--- config.mk ---
export PLATFORM = asap7
export DESIGN_NAME = tri_spi_rx_flat
export DESIGN_NICKNAME = d
export VERILOG_FILES = /design/src/rtl/vfd_pkg.sv /design/src/rtl/tri_spi_rx_if.sv /design/src/rtl/tri_spi_grid_decode.sv /design/src/rtl/tri_spi_rx.sv /design/src/flat_wrapper.sv
export SDC_FILE = /design/constraint.sdc
export NUM_CORES = 2
export LEC_CHECK = 0
export BUFFER_PORTS_ARGS = -buffer_cell BUFx3_ASAP7_75t_R
export CORE_MARGIN = 2
export CORE_UTILIZATION = 55
export CORNER = TC
export DETAILED_ROUTE_END_ITERATION = 10
export PLACE_DENSITY = 0.73
export RECOVER_POWER = 25
export SYNTH_ARGS = -nofsm -noshare
export SYNTH_HDL_FRONTEND = slang
export SYNTH_SLANG_ARGS = --single-unit
--- constraint.sdc ---
# times in ps, capacitances in fF
create_clock -name CLK -period 370 [get_ports CLK]
set_clock_uncertainty 10 [all_clocks]
set_input_delay 18.5 -clock CLK [delete_from_list [all_inputs] [get_ports CLK]]
set_output_delay 18.5 -clock CLK [all_outputs]
set_load 5 [all_outputs]
--- src/rtl/vfd_pkg.sv ---
// Shared constants and types for the MN15439A VFD tri-SPI link.
// Used by the receiver, its grid decoder and the transmitter-side checkers.
package vfd_pkg;

  localparam int NBITS     = 288;
  localparam int NPIX      = 234;
  localparam int NGRID     = 52;
  localparam int NGCP      = 6;
  localparam int GRID_BASE = 234;
  localparam int GRID_W    = NBITS - GRID_BASE;

  localparam logic [8:0] BITCNT_LAST = 9'd287;
  localparam logic [8:0] BITCNT_FULL = 9'd288;
  localparam logic [7:0] PIX_LAST    = 8'd233;

  // Bit offsets within an update at which the transmitter emits GCP; index 0 is the first pulse
  localparam logic [NGCP-1:0][8:0] GCP_OFFS = {9'd256, 9'd240, 9'd216, 9'd192, 9'd144, 9'd72};

  typedef enum logic [1:0] {
    IDLE  = 2'd0,
    SHIFT = 2'd1,
    FULL  = 2'd2
  } state_t;

endpackage

--- src/rtl/tri_spi_rx_if.sv ---
// VFD pin bundle between the tri-SPI transmitter (master) and a receiver (slave).
interface tri_spi_rx_if;

  logic       SCK_EN;
  logic [2:0] SIN;
  logic       LAT;
  logic       BLK;
  logic       GCP;

  modport master (output SCK_EN, SIN, LAT, BLK, GCP);
  modport slave  (input  SCK_EN, SIN, LAT, BLK, GCP);

endinterface

--- src/rtl/tri_spi_grid_decode.sv ---
// Grid-select field decoder: valid only for one adjacent pair of ones at field
// bits N-1 and N (1 <= N <= NGRID) identical on all three lanes.
module tri_spi_grid_decode
  import vfd_pkg::*;
(
  input  logic [2:0][GRID_W-1:0] field,
  output logic                   valid,
  output logic [5:0]             num
);

  localparam logic [GRID_W-1:0] PAIR = {{(GRID_W-2){1'b0}}, 2'b11};

  // Match lane-0 pattern against every legal grid position
  always_comb begin
    valid = 1'b0;
    num   = 6'd0;
    if ((field[0] == field[1]) && (field[1] == field[2])) begin
      for (int n = 1; n <= NGRID; n++) begin
        if (field[0] == (PAIR << (n - 1))) begin
          valid = 1'b1;
          num   = 6'(n);
        end
      end
    end else begin
      valid = 1'b0;
    end
  end

endmodule

--- src/rtl/tri_spi_rx.sv ---
// Receive-side model of the MN15439A tri-lane serial interface: deserialises a
// 288-bit update, latches it on LAT, validates grid/length/GCP and serves pixels.
module tri_spi_rx
  import vfd_pkg::*;
(
  input  logic         CLK,
  input  logic         RSTN,
  tri_spi_rx_if.slave  bus,
  input  logic [7:0]   PIX_ADDR,
  output logic [2:0]   PIX_LEVEL,
  output logic [5:0]   GRID_NUM,
  output logic         FRAME_VALID,
  output logic         LEN_ERR,
  output logic         GRID_ERR,
  output logic [2:0]   GCP_CNT,
  output logic         GCP_ERR,
  output logic         DISP_ON
);

  state_t                    state_r;
  logic [8:0]                bitcnt_r;
  logic                      overrun_r;
  logic [NBITS-1:0][2:0]     shift_r;
  logic [NPIX-1:0][2:0]      latch_r;
  logic                      lat_r, lat_prev_r, blk_r, gcp_r, gcp_prev_r;
  logic [5:0]                grid_num_r;
  logic                      frame_valid_r, len_err_r, grid_err_r, gcp_err_r;
  logic                      seen_valid_r, latched_once_r, disp_on_r;
  logic [2:0]                gcp_cnt_r, pix_level_r;
  logic [2:0][GRID_W-1:0]    grid_field_s;
  logic                      dec_valid_s, grid_ok_s, len_bad_s, gcp_bad_s;
  logic                      lat_edge_s, gcp_edge_s;
  logic [5:0]                dec_num_s;

  assign lat_edge_s = lat_r & ~lat_prev_r;
  assign gcp_edge_s = gcp_r & ~gcp_prev_r;
  // A grid field is only trusted when all 288 bits arrived
  assign grid_ok_s  = dec_valid_s & (state_r == FULL);
  assign len_bad_s  = (bitcnt_r != BITCNT_FULL) | overrun_r;
  assign gcp_bad_s  = ~((gcp_cnt_r == 3'd6) | ((gcp_cnt_r == 3'd0) & ~latched_once_r));

  // Regroup the grid bits of the shift store per lane for the decoder
  always_comb begin
    grid_field_s = '0;
    for (int i = 0; i < GRID_W; i++) begin
      for (int l = 0; l < 3; l++) begin
        grid_field_s[l][i] = shift_r[GRID_BASE + i][l];
      end
    end
  end

  tri_spi_grid_decode u_grid_decode (
    .field (grid_field_s),
    .valid (dec_valid_s),
    .num   (dec_num_s)
  );

  // Register stage and edge history for LAT, BLK and GCP
  always_ff @(posedge CLK or negedge RSTN) begin
    if (!RSTN) begin
      lat_r      <= 1'b0;
      lat_prev_r <= 1'b0;
      blk_r      <= 1'b0;
      gcp_r      <= 1'b0;
      gcp_prev_r <= 1'b0;
    end else begin
      lat_r      <= bus.LAT;
      lat_prev_r <= lat_r;
      blk_r      <= bus.BLK;
      gcp_r      <= bus.GCP;
      gcp_prev_r <= gcp_r;
    end
  end

  // Shift FSM; a LAT edge restarts the update and may capture bit 0 in the same cycle
  always_ff @(posedge CLK or negedge RSTN) begin
    if (!RSTN) begin
      state_r   <= IDLE;
      bitcnt_r  <= 9'd0;
      overrun_r <= 1'b0;
      shift_r   <= '0;
    end else if (lat_edge_s) begin
      overrun_r <= 1'b0;
      if (bus.SCK_EN) begin
        shift_r[0] <= bus.SIN;
        bitcnt_r   <= 9'd1;
        state_r    <= SHIFT;
      end else begin
        bitcnt_r <= 9'd0;
        state_r  <= IDLE;
      end
    end else if (bus.SCK_EN) begin
      case (state_r)
        IDLE, SHIFT: begin
          shift_r[bitcnt_r] <= bus.SIN;
          bitcnt_r          <= bitcnt_r + 9'd1;
          state_r           <= (bitcnt_r == BITCNT_LAST) ? FULL : SHIFT;
        end
        FULL:    overrun_r <= 1'b1;
        default: state_r   <= IDLE;
      endcase
    end
  end

  // Latch action: copy pixels, decode grid, accumulate length and grid errors
  always_ff @(posedge CLK or negedge RSTN) begin
    if (!RSTN) begin
      latch_r       <= '0;
      grid_num_r    <= 6'd0;
      frame_valid_r <= 1'b0;
      len_err_r     <= 1'b0;
      grid_err_r    <= 1'b0;
      seen_valid_r  <= 1'b0;
    end else begin
      frame_valid_r <= lat_edge_s;
      if (lat_edge_s) begin
        latch_r    <= shift_r[NPIX-1:0];
        grid_num_r <= grid_ok_s ? dec_num_s : 6'd0;
        if (!grid_ok_s) grid_err_r <= 1'b1;
        if (len_bad_s) len_err_r <= 1'b1;
        if (grid_ok_s && !len_bad_s && !gcp_bad_s) seen_valid_r <= 1'b1;
      end
    end
  end

  // GCP pulse counting; the count at LAT must be NGCP (or 0 before the first latch)
  always_ff @(posedge CLK or negedge RSTN) begin
    if (!RSTN) begin
      gcp_cnt_r      <= 3'd0;
      gcp_err_r      <= 1'b0;
      latched_once_r <= 1'b0;
    end else if (lat_edge_s) begin
      gcp_cnt_r      <= {2'b00, gcp_edge_s};
      latched_once_r <= 1'b1;
      if (gcp_bad_s) gcp_err_r <= 1'b1;
    end else if (gcp_edge_s) begin
      if (gcp_cnt_r != 3'd7) gcp_cnt_r <= gcp_cnt_r + 3'd1;
      if (gcp_cnt_r == 3'd6) gcp_err_r <= 1'b1;
    end
  end

  // Registered pixel read port and display enable
  always_ff @(posedge CLK or negedge RSTN) begin
    if (!RSTN) begin
      pix_level_r <= 3'd0;
      disp_on_r   <= 1'b0;
    end else begin
      pix_level_r <= (PIX_ADDR <= PIX_LAST) ? latch_r[PIX_ADDR] : 3'd0;
      disp_on_r   <= ~blk_r & seen_valid_r;
    end
  end

  assign PIX_LEVEL   = pix_level_r;
  assign GRID_NUM    = grid_num_r;
  assign FRAME_VALID = frame_valid_r;
  assign LEN_ERR     = len_err_r;
  assign GRID_ERR    = grid_err_r;
  assign GCP_CNT     = gcp_cnt_r;
  assign GCP_ERR     = gcp_err_r;
  assign DISP_ON     = disp_on_r;

endmodule

--- src/flat_wrapper.sv ---
// flat-port wrapper written by rule: the top's interface ports become plain ports
module tri_spi_rx_flat import vfd_pkg::*;
  (CLK, RSTN, PIX_ADDR, PIX_LEVEL, GRID_NUM, FRAME_VALID, LEN_ERR, GRID_ERR, GCP_CNT, GCP_ERR, DISP_ON, bus_SCK_EN, bus_SIN, bus_LAT, bus_BLK, bus_GCP);
  tri_spi_rx_if bus_i ();
  input  logic CLK;
  input  logic RSTN;
  input  logic [7:0] PIX_ADDR;
  output logic [2:0] PIX_LEVEL;
  output logic [5:0] GRID_NUM;
  output logic FRAME_VALID;
  output logic LEN_ERR;
  output logic GRID_ERR;
  output logic [2:0] GCP_CNT;
  output logic GCP_ERR;
  output logic DISP_ON;
  input wire logic [$bits(bus_i.SCK_EN)-1:0] bus_SCK_EN;
  input wire logic [$bits(bus_i.SIN)-1:0] bus_SIN;
  input wire logic [$bits(bus_i.LAT)-1:0] bus_LAT;
  input wire logic [$bits(bus_i.BLK)-1:0] bus_BLK;
  input wire logic [$bits(bus_i.GCP)-1:0] bus_GCP;
  assign bus_i.SCK_EN = bus_SCK_EN;
  assign bus_i.SIN = bus_SIN;
  assign bus_i.LAT = bus_LAT;
  assign bus_i.BLK = bus_BLK;
  assign bus_i.GCP = bus_GCP;
  tri_spi_rx u_core (.CLK(CLK), .RSTN(RSTN), .bus(bus_i), .PIX_ADDR(PIX_ADDR), .PIX_LEVEL(PIX_LEVEL), .GRID_NUM(GRID_NUM), .FRAME_VALID(FRAME_VALID), .LEN_ERR(LEN_ERR), .GRID_ERR(GRID_ERR), .GCP_CNT(GCP_CNT), .GCP_ERR(GCP_ERR), .DISP_ON(DISP_ON));
endmodule
==> flow_metrics.env <==
export IMPL_worst_path_most_repeated_cell="OR4x1"
export IMPL_cts_made_buffers=86
export IMPL_gp_congestion=0.630
export IMPL_leakage_nw=1140
export IMPL_rsz0062_at_grt="yes"
export IMPL_fin_crit_ps=399
export IMPL_final_layout_size_suffix_gt1_share_pct=26.6
export IMPL_cts_tree="built"
export IMPL_grt_pass1_vias=69300
export IMPL_synth_seq_area_share_pct=53.2
export IMPL_path_class="reg2reg"
export IMPL_peakVddDrop_mv=5.36
export IMPL_core_region_area_mm2=0.00206
export IMPL_wl_m4_mm=4.25
export IMPL_setup_viol=10
export IMPL_switchingPower_mw=2.63
export IMPL_netlist_top_cells_area="DFFASRHQNx1, NAND2x1, OA21x2"
export IMPL_drtIter0Drc=2619
export IMPL_synth_seq_cells=1602
export IMPL_vias=80700
export IMPL_synth_xor_area_share_pct=0.814
export IMPL_cap_violations=1
export IMPL_synth_warnings=1
export IMPL_clk_root_buffer_cell="BUFx16f"
export IMPL_syn_avg_cell_area_um2=0.154
export IMPL_hold_path_class="in2reg"
export IMPL_track_usage_pct=13.5
export IMPL_cpPeakStageDelay_ps=72
export IMPL_die_height_um=49.6
export IMPL_final_nets=9345
export IMPL_slew_violations=281
export IMPL_row_count=168
export IMPL_power_frac_clock_pct=44.6
export IMPL_grt_ovfl_total=0
export IMPL_synthAdderAreaFrac_pct=0
export IMPL_first_pass_iters=5
export IMPL_synth_largest_area_cell="DFFASRHQNx1"
export IMPL_area_delta_synth_final_pct=14.7
export IMPL_hold_violations=0
export IMPL_final_core_util_pct=63.5
export IMPL_cts_sinks=1602
export IMPL_yosys_top_cells_count="DFFASRHQNx1, NAND2x1, OA21x2, AND3x1, BUFx2"
export IMPL_end_kind="register"
export IMPL_ant_nets=0
export IMPL_synth_compound_area_share_pct=20.6
export IMPL_wire_per_inst_um=2.89
export IMPL_clock_fmax_mhz=2500
export IMPL_finalWirelength_mm=28.3
export IMPL_synth_comb_area_leader="compound AO/OA/AOI/OAI gates"
export IMPL_grt_pass1_wl_mm=41.7
export IMPL_dp_hpwl_mm=18.5
export IMPL_outcome="finished, violations left"
export IMPL_timing_final_ws_setup_ps=-29.4
export IMPL_worst_slew_pin_slew_ps=557
export IMPL_dieArea_mm2=0.00246
export IMPL_start_util_pct=55.4
export IMPL_wl_m2_mm=9.02
export IMPL_synth_top_cell_area_share_pct=53.2
export IMPL_synthFlopType="DFFASRHQNx1"
export IMPL_synth_cells=7430
export IMPL_clkTransAtPathRegs_ps=20
export IMPL_synth_simple_area_share_pct=20.3
export IMPL_slowest_stage="DFFASRHQNx1"
export IMPL_yosysMostFrequentCell="DFFASRHQNx1"
export IMPL_num_antenna_cells=0
export IMPL_cp_arrival_ps=468
export IMPL_place_inst=9562
export IMPL_yosysUniqueCellTypes=38
export IMPL_required_ps=438
export IMPL_clock_path_buffers=3
export IMPL_synth_area_mm2=0.00114
export IMPL_m3_length_mm=14.4
export IMPL_clk_latency_ps=105
export IMPL_instances_no_fill=9815
export IMPL_slew_headroom_pct=-74.0
export IMPL_dp_slack_ps=-34.0
export IMPL_remaining_drc_errors=0
export IMPL_share_comb_of_total_power_pct=10.5
export IMPL_io_pins=34
export IMPL_portBuffers=33
export IMPL_async_flop_share_pct=100
export IMPL_die_x_um=49.6
export IMPL_vias_per_cell=8.22
export IMPL_seqPwrFrac_pct=44.9
export IMPL_grt_max_degree=124
export IMPL_violations="capacitance limit, slew limit, setup timing"
export IMPL_crit_chain="XOR2x2 > OR4x1 > OR5x1 > OR4x1 > OR4x1 > NOR3x1 > OA31x2 > AO31x2"
export IMPL_critical_path_max_fanout=8
export IMPL_period_share_pct=108
export IMPL_p_int_mw=7.47
export IMPL_startpoint_type="register"
export IMPL_swShare_pct=26.0
export IMPL_power_density_mw_per_mm2=7710
export IMPL_ctsHtreeMaxLevel=3
[cell type report]
| type | count | area [µm²] |
|---|---|---|
| clock buffer | 126 | 43.8 |
| clock inverter | 28 | 2.54 |
| fill | 10200 | 753 |
| inverter | 437 | 19.3 |
| multi-input combinational | 4865 | 479 |
| sequential | 1602 | 607 |
| tap | 421 | 12.3 |
| tie | 1602 | 70.1 |
| timing repair buffer | 734 | 76.1 |
[per-stage QoR]
stage | power [mW] | TNS (ps) | hold WS (ps) | area, µm²
global placement | 5.65 | -288 | 12.7 | 1250
finish | 10.1 | -225 | 17.5 | 1310
global route | 10.3 | -355 | 14.4 | 1310
floorplan | 5.35 | -186 | -12.7 | 1210
detailed placement | 5.66 | -349 | 12.7 | 1250
CTS | 10.1 | -215 | 0.940 | 1310
[power groups by stage]
stage          clock network (mW)  registers [mW]  logic (mW)
6_report                     4.51            4.53        1.06
5_1_grt                      4.65            4.53        1.10
4_1_cts                      4.50            4.53        1.03
3_5_place_dp                    0            4.64        1.01
3_3_place_gp                    0            4.64        1.01
2_1_floorplan                   0            4.63       0.717
[what timing repair did]
item	CTS	global route
gates cloned	0	11
endpoints found under the setup margin	81	283
pin swaps	23	17
hold buffers	57	0
hold endpoints to repair	1367	0
setup buffers	17	14
[routing by layer]
layer	vias up	track usage [%]	part of all wire, %
M1	27300	-	-
M2	46400	32.6	32
M3	6593	28.1	51
M4	422	3.15	15
M5	6	2.07	2.3
M6	0	0	0.025
M7	-	0	0
[cells by family after synthesis]
group                     count (synthesis)
DFF                                    1602
AOI/OAI and AO/OA                      2193
and+or+nand+nor                        2613
xor gates and xnor gates                 58
other                                     1
buffers and inverters                   963
[registers in the layout, summed over array words and instances, names as in the netlist]
register,count
u_core.seen_valid_r,1
u_core.GRID_ERR,1
u_core.GCP_CNT,3
u_core.gcp_r,1
u_core.gcp_prev_r,1
u_core.state_r,2
u_core.blk_r,1
u_core.shift_r,702
u_core.bitcnt_r,9
u_core.GCP_ERR,1
u_core.PIX_LEVEL,3
u_core.GRID_NUM,6
u_core.FRAME_VALID,1
u_core.overrun_r,1
u_core.latched_once_r,1
u_core.latch_r,702
u_core.DISP_ON,1
u_core.lat_prev_r,1
u_core.lat_r,1
u_core.LEN_ERR,1
u_core.grid_field_s,162
[worst paths after layout]
check / startpoint / endpoint / slack [ps] / cells after the start
setup / recovery: u_core.grid_field_s[48] / u_core.GRID_NUM[1] / -29 / 8
setup reg to reg: u_core.grid_field_s[48] / u_core.GRID_NUM[1] / -29 / 8
hold / removal: bus_SIN[0] / u_core.shift_r[396] / 17 / 5
max in group asynchronous: RSTN / u_core.shift_r[244] / 24 / 6
hold reg to reg: u_core.gcp_r / u_core.gcp_prev_r / 43 / 1
min in group asynchronous: RSTN / u_core.latch_r[377] / 32 / 5
[cells in the final DEF, fill, tap and decap left out, types with 12 or more instances in the layout]
master       Yosys  layout
OR5x1           30      30
BUFx3           20     474
AO22x1          24      24
AO32x1          23      23
INVx4            0      13
BUFx6f           5     144
OR4x1           36      36
BUFx2          500      94
OA211x2        319     319
AND4x2          15      18
AO221x1         20      20
XOR2x2          54      54
AOI21x1        413     413
BUFx10           0      21
AO21x1         269     269
NOR2x1         118     118
NAND2x2          0      17
DFFASRHQNx1   1602    1602
OR3x1           88      88
OAI21x1         62      62
OAI22x1         16      16
AND5x1          29      28
AND3x1         587     584
NAND2x1       1520    1503
INVx3            0      13
TIEHIx1          1    1602
AND4x1          53      51
BUFx8            0      21
OA21x2        1024    1024
OR2x2           38      38
AND2x2          98      92
INVx1          437     429
BUFx24           0      84
BUFx16f          0      12
[critical path, delay by kind of cell (launching register included)]
kind                      cells  cell delay [ps]
DFF                           1               72
and+or+nand+nor               5              184
xor gates and xnor gates      1               35
AOI/OAI and AO/OA             2               69
Power figures use the tool's default switching activity.
